==> config.mk <==
export PLATFORM = asap7
export DESIGN_NAME = alu_issue_stage
export DESIGN_NICKNAME = d
export VERILOG_FILES = /design/src/rtl/alu_pkg.sv /design/src/rtl/alu_settle_counter.sv /design/src/rtl/alu_issue_stage.sv
export SDC_FILE = /design/constraint.sdc
export NUM_CORES = 1
export LEC_CHECK = 0
export BUFFER_PORTS_ARGS = -buffer_cell BUFx2_ASAP7_75t_R
export CAP_MARGIN = 20
export CORE_MARGIN = 1
export CORE_UTILIZATION = 55
export CORNER = BC
export DETAILED_ROUTE_END_ITERATION = 8
export GPL_TIMING_DRIVEN = 0
export PLACE_DENSITY = 0.85
export SETUP_SLACK_MARGIN = 50.0
export SLEW_MARGIN = 20
export SYNTH_ARGS = -nofsm -noshare
export SYNTH_HDL_FRONTEND = slang
export SYNTH_HIERARCHICAL = 1
export SYNTH_MINIMUM_KEEP_SIZE = 0
export SYNTH_SLANG_ARGS = --single-unit
export TNS_END_PERCENT = 20
==> constraint.sdc <==
# times in ps, capacitances in fF
create_clock -name clk -period 420 [get_ports clk]
set_clock_uncertainty 15 [all_clocks]
set_input_delay 63 -clock clk [delete_from_list [all_inputs] [get_ports clk]]
set_output_delay 63 -clock clk [all_outputs]
set_load 10 [all_outputs]
==> src/rtl/alu_pkg.sv <==
// rtl/alu_pkg.sv - shared opcode and state definitions for the ALU issue stage
package alu_pkg;

    localparam int OP_W = 3;

    localparam logic [OP_W-1:0] OP_AND     = 3'b000;
    localparam logic [OP_W-1:0] OP_OR      = 3'b001;
    localparam logic [OP_W-1:0] OP_XOR     = 3'b010;
    localparam logic [OP_W-1:0] OP_XNOR    = 3'b011;
    localparam logic [OP_W-1:0] OP_ADD     = 3'b100;
    localparam logic [OP_W-1:0] OP_SUB     = 3'b101;
    localparam logic [OP_W-1:0] OP_NOT     = 3'b110;
    localparam logic [OP_W-1:0] OP_ILLEGAL = 3'b111;

    typedef enum logic [1:0] {
        ST_IDLE = 2'b00,
        ST_EXEC = 2'b01,
        ST_DONE = 2'b10
    } state_t;

    function automatic logic op_has_carry(input logic [OP_W-1:0] op);
        return (op == OP_ADD) || (op == OP_SUB);
    endfunction

endpackage

==> src/rtl/alu_settle_counter.sv <==
// rtl/alu_settle_counter.sv - loadable down-counter timing the operand settle window
module alu_settle_counter #(
    parameter int CW = 1
) (
    input  logic          clk,
    input  logic          rst_n,
    input  logic          load,
    input  logic [CW-1:0] load_val,
    input  logic          dec,
    output logic          zero
);

    logic [CW-1:0] count;

    always_ff @(posedge clk or negedge rst_n) begin
        if (!rst_n) begin
            count <= '0;
        end else if (load) begin
            count <= load_val;
        end else if (dec && (count != '0)) begin
            count <= count - CW'(1);
        end
    end

    assign zero = (count == '0);

endmodule

==> src/rtl/alu_issue_stage.sv <==
// rtl/alu_issue_stage.sv - issue/capture front end holding operands on the function-unit bus
module alu_issue_stage
    import alu_pkg::*;
#(
    parameter int WIDTH         = 4,
    parameter int SETTLE_CYCLES = 1,
    parameter int CNT_W         = 8
) (
    input  logic             clk,
    input  logic             rst_n,
    input  logic             in_valid,
    output logic             in_ready,
    input  logic [WIDTH-1:0] in_a,
    input  logic [WIDTH-1:0] in_b,
    input  logic [OP_W-1:0]  in_op,
    output logic [WIDTH-1:0] fu_a,
    output logic [WIDTH-1:0] fu_b,
    output logic [OP_W-1:0]  fu_op,
    input  logic [WIDTH-1:0] fu_result,
    input  logic             fu_carry,
    output logic             out_valid,
    input  logic             out_ready,
    output logic [WIDTH-1:0] out_result,
    output logic             out_zero,
    output logic             out_ones,
    output logic             out_carry,
    output logic             out_err,
    output logic [CNT_W-1:0] txn_count
);

    localparam int              SC_W    = $clog2(SETTLE_CYCLES + 1);
    localparam logic [SC_W-1:0] SC_LOAD = SC_W'(SETTLE_CYCLES - 1);

    state_t state, state_nxt;
    logic   in_fire, out_fire, cnt_zero, capture;

    // in_ready must never look at in_valid, so it is a pure state/out_ready decode
    assign out_valid = (state == ST_DONE);
    assign in_ready  = (state == ST_IDLE) || ((state == ST_DONE) && out_ready);
    assign in_fire   = in_valid && in_ready;
    assign out_fire  = out_valid && out_ready;
    assign capture   = (state == ST_EXEC) && cnt_zero;

    always_ff @(posedge clk or negedge rst_n) begin
        if (!rst_n) begin
            state <= ST_IDLE;
        end else begin
            state <= state_nxt;
        end
    end

    always_comb begin
        state_nxt = state;
        case (state)
            ST_IDLE: if (in_fire) state_nxt = ST_EXEC;
            ST_EXEC: if (cnt_zero) state_nxt = ST_DONE;
            ST_DONE: if (out_fire) state_nxt = in_valid ? ST_EXEC : ST_IDLE;
            default: state_nxt = ST_IDLE;
        endcase
    end

    alu_settle_counter #(
        .CW(SC_W)
    ) u_settle (
        .clk      (clk),
        .rst_n    (rst_n),
        .load     (in_fire),
        .load_val (SC_LOAD),
        .dec      (state == ST_EXEC),
        .zero     (cnt_zero)
    );

    always_ff @(posedge clk or negedge rst_n) begin
        if (!rst_n) begin
            fu_a  <= '0;
            fu_b  <= '0;
            fu_op <= '0;
        end else if (in_fire) begin
            fu_a  <= in_a;
            fu_b  <= in_b;
            fu_op <= in_op;
        end
    end

    // Illegal opcodes report err only; whatever the function units return is discarded
    always_ff @(posedge clk or negedge rst_n) begin
        if (!rst_n) begin
            out_result <= '0;
            out_zero   <= 1'b0;
            out_ones   <= 1'b0;
            out_carry  <= 1'b0;
            out_err    <= 1'b0;
        end else if (capture) begin
            if (fu_op == OP_ILLEGAL) begin
                out_result <= '0;
                out_zero   <= 1'b0;
                out_ones   <= 1'b0;
                out_carry  <= 1'b0;
                out_err    <= 1'b1;
            end else begin
                out_result <= fu_result;
                out_zero   <= (fu_result == '0);
                out_ones   <= &fu_result;
                out_carry  <= op_has_carry(fu_op) && fu_carry;
                out_err    <= 1'b0;
            end
        end
    end

    always_ff @(posedge clk or negedge rst_n) begin
        if (!rst_n) begin
            txn_count <= '0;
        end else if (out_fire) begin
            txn_count <= txn_count + CNT_W'(1);
        end
    end

endmodule

* Word level (Yosys, flattened, before mapping)
Cells that the tools add are included.
** Word-level totals
- Bits in registers :: 30
- Bits in latches :: 0
- Bits in writable memories :: 0
- ROM bits :: 0
- Input bits :: 20
- Output and inout port bits :: 29
- Logic and storage cells :: 46
- Memories kept :: 0
** Operators by class
- $add $sub $neg :: 2
- $mul :: 0
- Divide/modulo/power cells :: 0
- Magnitude comparators :: 0
- Equal/unequal tests :: 8
- Shift-type cells :: 0
- Multiplexer cells :: 12
- Bitwise operators :: 1
- Reductions and logical operators :: 12
** Operators with widths (count)
- $eq 3x3->1 const B :: 3
- $add 8x1->8 const B :: 1
- $mux 1 :: 7
- $mux 2 :: 3
- $pmux 2 s3 :: 1
- $logic_and 1x1->1 :: 5
- $logic_not 4->1 :: 1
- $mux 4 :: 1
- $ne 2x2->1 const B :: 2
- $reduce_and 4->1 :: 1
- $reduce_and 3->1 :: 1
- $eq 2x1->1 const B :: 1
- $eq 2x2->1 const B :: 1
- $logic_not 2->1 :: 1
- $logic_or 1x1->1 :: 2
- $ne 2x1->1 const B :: 1
- $reduce_bool 2->1 :: 1
- $not 1->1 :: 1
- $sub 1x1->1 const B :: 1

* Logic depth before layout (Yosys ltp)
Gate-level depths: netlist (run 1).
- Depth in word-level cells :: 6
- Gate-level depth with buffers :: 5

* Modules after synthesis
Netlist (run 1), hierarchy kept.
** Modules (own cells, without submodules)
- alu_issue_stage :: instances 1, cells an instance 125, area each 18.925 um2
- alu_settle_counter :: instances 1, cells an instance 4, area each 0.685 um2

* Worst setup path before layout (run 1)
OpenSTA, ideal clock, no wires.
- Path kind :: in2reg
- From :: input out_ready
- To :: register u_settle.count
- Library setup time :: 14.6 ps
- Arrival time :: 159.2 ps
- Required time :: 390.4 ps
- Setup slack :: 231.1 ps
- Cell stages on the path :: 5
- Path buffers :: 1
- Cell sequence :: OA21x2 AND2x4 BUFx3 NOR3x1 AO21x2
** On the way
- Word-level cells in the longest chain between the ends :: 4
** Ends and longest elaborated chain
- from (decl) :: RTL line alu_issue_stage.sv:22 : input logic out_ready,
- $logic_and 1x1->1 (*) :: RTL line alu_issue_stage.sv:39 : assign in_ready = (state == ST_IDLE) || ((state == ST_DONE) && out_ready);
- $logic_or 1x1->1 (*) :: RTL line alu_issue_stage.sv:39
- $logic_and 1x1->1 (*) :: RTL line alu_issue_stage.sv:40 : assign in_fire = in_valid && in_ready;
- via in_fire :: RTL line alu_issue_stage.sv:35 : logic in_fire, out_fire, cnt_zero, capture;
- $mux 1 / $reduce_bool 2->1 (equally long branches)
- to (signal assigned) :: RTL line alu_settle_counter.sv:19 : count <= load_val;
- to (signal assigned) :: RTL line alu_settle_counter.sv:21 : count <= count - CW'(1);
- to (decl) :: RTL line alu_settle_counter.sv:13 : logic [CW-1:0] count;
The timed path passes the listed nets; every way through them passes the cells marked *.
A chain may end at the register's enable or synchronous reset.

* Worst setup path after layout (run 1)
- From :: register state[1]
- To :: output out_valid
** On the way
- Word-level cells in the longest chain between the ends :: 1
** Ends and longest elaborated chain
- from (decl) :: RTL line alu_issue_stage.sv:34 : state_t state, state_nxt;
- from (signal assigned) :: RTL line alu_issue_stage.sv:48 : state <= state_nxt;
- $eq 2x2->1 :: RTL line alu_issue_stage.sv:38 : assign out_valid = (state == ST_DONE);
- to (decl) :: RTL line alu_issue_stage.sv:21 : output logic out_valid,
Every way passes these cells.

==> results of run 1 <==
[critical path: cells and delay by family, from the launching register on]
family                 cells  cell delay [ps]
buffers and inverters      2               41
flip-flops                 1               56
AND/OR/NAND/NOR            1               19
[synth_stat cells (3+ instances only)]
master / count / area (um2)
AND2x2: 6 / 0.525
AO21x1: 15 / 1.31
AO22x1: 5 / 0.656
DFFASRHQNx1: 30 / 11.4
INVx1: 30 / 1.31
NOR2x1: 11 / 0.962
OR3x1: 4 / 0.350
OR4x1: 3 / 0.306
XNOR2x1: 3 / 0.525
[path summary, 6_finish.rpt]
path	startpoint	cells past startpoint	to	slack, ps
setup reg to reg	state[1]$_DFFE_PN0P_	5	u_settle/count$_DFFE_PN0P_	245
min in group clk	in_b[0]	2	fu_b[0]$_DFFE_PN0P_	21
hold reg to reg	out_err$_DFFE_PN0P_	1	out_err$_DFFE_PN0P_	26
hold / removal	rst_n	1	out_result[3]$_DFFE_PN0P_	21
max in group asynchronous	rst_n	1	txn_count[3]$_DFFE_PN0P_	343
setup / recovery	state[1]$_DFFE_PN0P_	3	out_valid	187
[kinds of logic (layout without fill, tap and decap cells)]
family | Yosys count | count (layout) | synth area share
xor+xnor | 5 | 5 | 0.0431
other cells | 3 | 31 | 0.00669
simple gates | 31 | 31 | 0.151
compound gates | 26 | 26 | 0.135
flops | 30 | 30 | 0.580
buf+inv | 34 | 90 | 0.0848
[layout make-up]
class | instances | area (um2) | area share
clock buffers | 8 | 0.846 | 0.0320
repair buffers | 48 | 3.50 | 0.133
flip-flops and latches | 30 | 11.4 | 0.431
well taps | 42 | 1.22 | 0.0464
tie cells | 31 | 1.36 | 0.0514
plain buffers | 2 | 0.233 | 0.00883
inverters | 32 | 1.43 | 0.0541
multi-input cells | 62 | 6.44 | 0.244
[per-layer routing]
| metal | global-route usage | part of all wire | routed length, um |
|---|---|---|---|
| M2 | 0.144 | 0.30 | 113 |
| M5 | 0.0309 | 0.073 | 27 |
| M7 | 0 | 0 | 0 |
| M4 | 0.0499 | 0.12 | 45 |
| M3 | 0.172 | 0.50 | 184 |
| M6 | 0 | 0 | 0 |
[metrics by stage]
step,util,power (W),instances,hold slack [ps]
2_1_floorplan,-,0.000543,157,23.2
3_3_place_gp,0.759,0.000620,247,24.2
3_5_place_dp,0.759,0.000626,247,25.8
4_1_cts,0.784,0.000707,255,20.9
5_1_grt,0.784,0.000723,255,19.1
6_report,0.784,0.000704,255,21.0
[sequential cells by signal, summed over array words and instances (netlist names)]
name,count
txn_count,8
fu_a,4
fu_b,4
out_result,4
fu_op,3
state,2
out_carry,1
out_err,1
out_ones,1
out_zero,1
u_settle/count,1
[power breakdown]
group          internal (W)  switching [W]
combinational      0.000126       0.000273
clock             0.0000456      0.0000363
sequential         0.000181      0.0000428
==> flow_summary.yaml, run 1 <==
sta:
  fin_setup_tns_ps: 0
  fmax_ghz: 4.30
  period_needed_ps: 233
  setup_violations: 0
  fin_ws_ps: 187
  rsz0062_at_grt: "false"
  tightest_slew_ps: 99.6
  fin_crit_sh: 0.554
  slew_violations: 0
  hold_violations: 0
  max_slew_margin: 0.689
clocking:
  clockBufferDepth: 2
  root_buffer: "BUFx2"
  tritoncts: "built"
  insertion_delay_ps: 37
  cts_resized: 0
  cts_hold_buf: 0
  cts_buffers: 5
  path_clk_slew_ps: 21
  htreeDepth: 2
  clock_sinks: 30
  cts_setup_buffers: 0
drt:
  vias: 1390
  route.detailed.drc: 0
  wl_um: 371
  drt_first_pass_iters: 3
  viasPerCell: 5.45
  ant_nets: 0
  drtIter0Drc: 58
  wire_per_inst_um: 1.45
global_route:
  grt_remaining_overflow: 0
  grt_pass1_vias: 1461
  grt_pass1_wl_um: 617
  grtUsageTotal: 0.0804
  grt_max_degree: 31
floorplanning:
  die_w_um: 7.97
  start_util: 0.582
  dieHeight_um: 7.97
  rows: 21
  dieArea_um2: 63.5
  core-area_um2: 33.7
  num_io_pins: 49
synthesis:
  yosysWarnings: 33
  synth_cells: 129
  ys_seq_area_frac: 0.580
  yosys_most_used_dff: "DFFASRHQNx1"
  async_flop_share: 1.00
  syn_area_per_cell_um2: 0.152
  ys_ff_latch: 30
  yosysUniqueCellTypes: 26
  netlist_area_um2: 19.6
setup_path:
  crit_path_cell_trace: "INVx1 -> AND2x2 -> BUFx2"
  startpoint_type: "flop"
  cp_max_fo: 6
  crit_arrival_ps: 155
  critPathKind: "reg2out"
  critical-path-max-stage-delay_ps: 56
  endpoint_kind: "output port"
  critical_path.slowest_cell: "DFFASRHQNx1"
  cp.required_ps: 342
min_path:
  hold_class: "in2async"
run:
  max_cap_violations: 0
layout:
  syn_to_final_growth_pct: 34.6
  final_cell_area_um2: 26.4
  drive_gt1_frac: 0.338
  mostFrequentLayoutCell: "BUFx2"
  fill_cells: 193
  layout_common_cells: "BUFx2, INVx1, DFFASRHQNx1, TIEHIx1, AO21x1"
  nNetsFinal: 232
  diodes: 0
placement:
  placed_area_um2: 25.6
  routabilityCongestion: 0.536
  portBuffers: 48
  dp_slack_ps: 217
  dpl.hpwl_um: 289
power:
  ir_drop_uv: 7080
  cellLeakagePower_nw: 11.2
  power_density_mw_per_mm2: 26700
run_status:
  status: "completed"
(Power assumes the default switching activity.)
==> inputs of run 2 (changes only) <==
--- a/config.mk
+++ b/config.mk
@@ -8,11 +8,11 @@
 export BUFFER_PORTS_ARGS = -buffer_cell BUFx2_ASAP7_75t_R
 export CAP_MARGIN = 20
 export CORE_MARGIN = 1
-export CORE_UTILIZATION = 55
+export CORE_UTILIZATION = 46
 export CORNER = BC
 export DETAILED_ROUTE_END_ITERATION = 8
 export GPL_TIMING_DRIVEN = 0
-export PLACE_DENSITY = 0.85
+export PLACE_DENSITY = 0.76
 export SETUP_SLACK_MARGIN = 50.0
 export SLEW_MARGIN = 20
 export SYNTH_ARGS = -nofsm -noshare
==> constraint.sdc (replaced) <==
# times in ps, capacitances in fF
create_clock -name clk -period 210 [get_ports clk]
set_clock_uncertainty 15 [all_clocks]
set_input_delay 31.5 -clock clk [delete_from_list [all_inputs] [get_ports clk]]
set_output_delay 31.5 -clock clk [all_outputs]
set_load 10 [all_outputs]
==> run 2 against run 1 <==
Effect of this change:
- power grew 110%
- cell count grew 15%
- worst hold slack lost 19 ps
- non-clock buffer count grew 34
- largest power group unchanged
- utilization shrank 4.3 points
- highest routed layer unchanged
- clock power grew 34%
- die area grew 14%
- largest cell class unchanged
==> flow_summary.yaml, run 2 (synthesized netlist as in run 1, its figures left out) <==
sta:
  fin_crit_sh: 0.872
  period_needed_ps: 183
  rsz0062_at_grt: "true"
  fmax_ghz: 5.46
  tightest_slew_ps: 97.7
  hold_violations: 0
  setup_violations: 0
  slew_violations: 0
  fin_ws_ps: 26.9
  max_slew_margin: 0.695
  fin_setup_tns_ps: 0
clocking:
  path_clk_slew_ps: 19
  clock_sinks: 30
  insertion_delay_ps: 35
  clockBufferDepth: 2
  tritoncts: "built"
  root_buffer: "BUFx2"
  cts_buffers: 5
  htreeDepth: 2
setup_path:
  cp_max_fo: 4
  startpoint_type: "flop"
  critPathKind: "reg2out"
  cp.required_ps: 164
  crit_arrival_ps: 137
  endpoint_kind: "output port"
global_route:
  grt_max_degree: 31
  grtUsageTotal: 0.0736
  grt_pass1_wl_um: 651
  grt_pass1_vias: 1539
  grt_remaining_overflow: 0
drt:
  wl_um: 412
  route.detailed.drc: 0
  vias: 1553
  drt_first_pass_iters: 2
  drtIter0Drc: 31
  ant_nets: 0
  viasPerCell: 5.32
  wire_per_inst_um: 1.41
layout:
  multi_input_area_um2: 6.50
  diodes: 0
  largest-register: "txn_count"
  fill_cells: 192
  mostFrequentLayoutCell: "BUFx2"
  seq_area_um2: 11.4
  largest_reg_flops: 8
  drive_gt1_frac: 0.439
  final_cell_area_um2: 29.8
  nNetsFinal: 266
  layout_common_cells: "BUFx2, DFFASRHQNx1, TIEHIx1"
  syn_to_final_growth_pct: 52.0
power:
  switching_power_w: 0.000733
  power_density_mw_per_mm2: 50800
  p_int_w: 0.000780
  ir_drop_uv: 14100
  pwr-share-comb: 0.636
  p_total_w: 0.00151
  seq_power_share: 0.292
  clkPwrFrac: 0.073
  cellLeakagePower_nw: 14.1
  switching_share: 0.484
placement:
  dp_slack_ps: 41.9
  dpl.hpwl_um: 287
  placed_area_um2: 25.7
  portBuffers: 48
  routabilityCongestion: 0.570
run_status:
  status: "completed"
floorplanning:
  start_util: 0.487
  dieArea_um2: 72.7
  num_io_pins: 49
  core-area_um2: 40.2
  dieHeight_um: 8.53
  die_w_um: 8.53
  rows: 23
min_path:
  hold_class: "in2reg"
run:
  max_cap_violations: 0
[run 2: cell count changes in the layout (fill, tap and decap cells not counted)]
cell,delta
BUFx6f,+8
INVx2,+3
BUFx8,-1
AND2x2,-1
AND2x4,+1
BUFx3,+18
BUFx12f,+1
BUFx2,+8
INVx1,-3
BUFx12,-1
[run 2: critical path, stage by stage, from the launching register on]
cell         delay, ps
DFFASRHQNx1         51
INVx1               14
AND2x4              19
BUFx12f             15
[run 2: timing repair]
item | in CTS | in global routing
pin swaps | 2 | 6
endpoints found under the setup margin | 44 | 54
hold buffers | 16 | 0
cloned | 1 | 0
setup buffers | 9 | 8
gates resized for setup | 18 | 13
endpoints found under the hold margin | 46 | 0
[run 2: area by class of cell]
cell class / instances / share of cell area
sequential: 30 / 0.382
timing repair buffer: 82 / 0.233
multi-input combinational: 62 / 0.218
inverter: 32 / 0.0494
tie: 31 / 0.0455
tap: 46 / 0.0450
clock buffer: 7 / 0.0171
buffer: 2 / 0.00978
[run 2: metrics by stage]
step | cells | utilization | hold WS (ps)
after floorplan | 157 | - | -0.403
after global placement | 251 | 0.639 | 24.4
after detailed placement | 251 | 0.639 | 25.6
after CTS | 284 | 0.713 | 0.453
after global routing | 292 | 0.741 | 1.14
final | 292 | 0.741 | 2.27
[run 2: final timing paths]
| check | end | start | depth (start not counted) | slack, ps |
|---|---|---|---|---|
| min in group asynchronous | out_result[1]$_DFFE_PN0P_ | rst_n | 2 | 3 |
| max in group asynchronous | u_settle/count$_DFFE_PN0P_ | rst_n | 2 | 153 |
| max reg2reg | txn_count[3]$_DFFE_PN0P_ | state[0]$_DFFE_PN0P_ | 5 | 34 |
| max | out_valid | state[1]$_DFFE_PN0P_ | 3 | 27 |
| min reg2reg | out_err$_DFFE_PN0P_ | out_err$_DFFE_PN0P_ | 1 | 25 |
| min | out_carry$_DFFE_PN0P_ | fu_carry | 3 | 2 |
[run 2: power groups by stage]
stage	clock network, W	logic, W	registers, W
global placement	0	0.000796	0.000450
CTS	0.000111	0.000900	0.000439
detailed placement	0	0.000801	0.000453
global route	0.000117	0.000988	0.000447
finish	0.000110	0.000961	0.000441
floorplan	0	0.000647	0.000443
[run 2: layer usage]
| layer | wire length (um) | track usage |
|---|---|---|
| M6 | 0 | 0 |
| M2 | 132 | 0.131 |
| M5 | 26 | 0.0366 |
| M7 | 0 | 0 |
| M4 | 51 | 0.0378 |
| M3 | 202 | 0.157 |
==> inputs of run 3 (changes only) <==
--- a/config.mk
+++ b/config.mk
@@ -7,6 +7,7 @@
 export LEC_CHECK = 0
 export BUFFER_PORTS_ARGS = -buffer_cell BUFx2_ASAP7_75t_R
 export CAP_MARGIN = 20
+export CORE_ASPECT_RATIO = 2
 export CORE_MARGIN = 1
 export CORE_UTILIZATION = 46
 export CORNER = BC
@@ -14,6 +15,7 @@
 export GPL_TIMING_DRIVEN = 0
 export PLACE_DENSITY = 0.76
 export SETUP_SLACK_MARGIN = 50.0
+export SKIP_LAST_GASP = 1
 export SLEW_MARGIN = 20
 export SYNTH_ARGS = -nofsm -noshare
 export SYNTH_HDL_FRONTEND = slang
==> run 3 against run 2 <==
Effect of this change:
- critical path depth is the same
- global-route usage grew 0.14 points
- power rose by 4.6%
- die area is 2.2% higher
- combinational power increased by 1%
- design area is 3.3% higher
- register-to-register slack lost 2 ps
- worst setup slack improved by 0.50 ps
- cell count grew 7.2%
- clock power increased by 58%
- first-iteration DRC count is 71% lower
- critical path type unchanged
- critical endpoint unchanged
- highest routed layer unchanged
==> flow_summary.yaml, run 3 (synthesized netlist as in run 1, its figures left out) <==
run_status:
  status: "completed"
clocking:
  root_buffer: "BUFx2"
  insertion_delay_ps: 37
  path_clk_slew_ps: 22
  clock_sinks: 30
  clockBufferDepth: 2
  htreeDepth: 2
  cts_buffers: 5
  tritoncts: "built"
layout:
  layout_common_cells: "BUFx2, DFFASRHQNx1, TIEHIx1"
  mostFrequentLayoutCell: "BUFx2"
  diodes: 0
  syn_to_final_growth_pct: 57.0
  finish.utilization: 0.753
  nNetsFinal: 266
  largest-register: "txn_count"
  drive_gt1_frac: 0.441
  largest_reg_flops: 8
setup_path:
  startpoint_type: "flop"
  cp_max_fo: 3
  reg2reg_slack_ps: 32
  endpoint_kind: "output port"
  crit_arrival_ps: 136
  cp.required_ps: 164
  critPathKind: "reg2out"
sta:
  tightest_slew_ps: 95.4
  slew_violations: 0
  rsz0062_at_grt: "true"
  finalHoldWorstSlack_ps: 1.46
  fmax_ghz: 5.48
  period_needed_ps: 183
  hold_violations: 0
  max_slew_margin: 0.702
  fin_setup_tns_ps: 0
  fin_crit_sh: 0.869
  setup_violations: 0
power:
  cellLeakagePower_nw: 14.5
  power_density_mw_per_mm2: 51400
  ir_drop_uv: 15800
global_route:
  grt_max_degree: 31
  grt_remaining_overflow: 0
  grt_pass1_vias: 1643
  grtUsagem4: 0.0335
  grt.m3_usage: 0.172
  grtUsageTotal: 0.0750
  top_usage_layer: "M3"
  use_m2: 0.127
  grt_pass1_wl_um: 709
floorplanning:
  rows: 33
  core-area_um2: 40.9
  dieHeight_um: 11.2
  die_w_um: 6.62
  start_util: 0.479
  num_io_pins: 49
  dieArea_um2: 74.3
drt:
  wl_um: 422
  route.detailed.drc: 0
  drtIter0Drc: 9
  wire_per_inst_um: 1.35
  drt_first_pass_iters: 2
  viasPerCell: 4.79
  vias: 1500
  ant_nets: 0
placement:
  portBuffers: 48
  dpl.hpwl_um: 312
  routabilityCongestion: 0.519
min_path:
  hold_class: "in2reg"
run:
  max_cap_violations: 0
[run 3: cell type report]
class	count	area, um2
well taps	66	1.92
tie cells	31	1.36
inverters	32	1.49
plain buffers	2	0.292
repair buffers	82	7.01
clock buffers	7	0.831
fillers	210	10.1
flip-flops and latches	30	11.4
clock inverters	1	0.0729
multi-input cells	62	6.44
[run 3: what timing repair did]
item / CTS / global route
pin swaps: 3 / 4
endpoints found under the hold margin: 48 / 0
resized for setup: 29 / 8
setup buffers: 13 / 3
hold buffers: 18 / 0
setup endpoints to repair: 45 / 51
[run 3: final timing paths]
check | endpoint | cells after the start | from
setup / recovery | out_valid | 3 | state[1]$_DFFE_PN0P_
hold / removal | fu_b[1]$_DFFE_PN0P_ | 3 | in_b[1]
hold reg to reg | out_err$_DFFE_PN0P_ | 1 | out_err$_DFFE_PN0P_
min in group asynchronous | txn_count[3]$_DFFE_PN0P_ | 2 | rst_n
max in group asynchronous | fu_a[2]$_DFFE_PN0P_ | 2 | rst_n
setup reg to reg | txn_count[4]$_DFFE_PN0P_ | 4 | state[1]$_DFFE_PN0P_
[run 3: worst max-delay path, cell delays in order, from the launching register on]
cell and delay, ps:
DFFASRHQNx1 50, INVx1 12, AND2x2 19, BUFx6f 17
[run 3: routing by layer]
metal | up-vias | wire length (um)
M6 | 0 | 0
M4 | 28 | 41
M3 | 91 | 239
M7 | - | 0
M1 | 600 | -
M2 | 781 | 120
M5 | 0 | 20
[run 3: metrics by stage]
step | std cells | cell area, um2 | total power (W) | worst slack, ps
final | 313 | 30.8 | 0.00158 | 27.4
after global routing | 313 | 30.8 | 0.00162 | 22.8
after CTS | 310 | 30.4 | 0.00156 | 29.0
after detailed placement | 271 | 26.3 | 0.00126 | 42.9
after floorplan | 157 | 20.9 | 0.00109 | 30.8
after global placement | 271 | 26.3 | 0.00125 | 44.1
[run 3: report_power, final]
group | total (W) | switching (W) | internal (W)
Combinational | 0.000974 | 0.000596 | 0.000378
Clock | 0.000174 | 0.0000755 | 0.0000984
Sequential | 0.000434 | 0.0000729 | 0.000361
Total | 0.00158 | 0.000744 | 0.000838
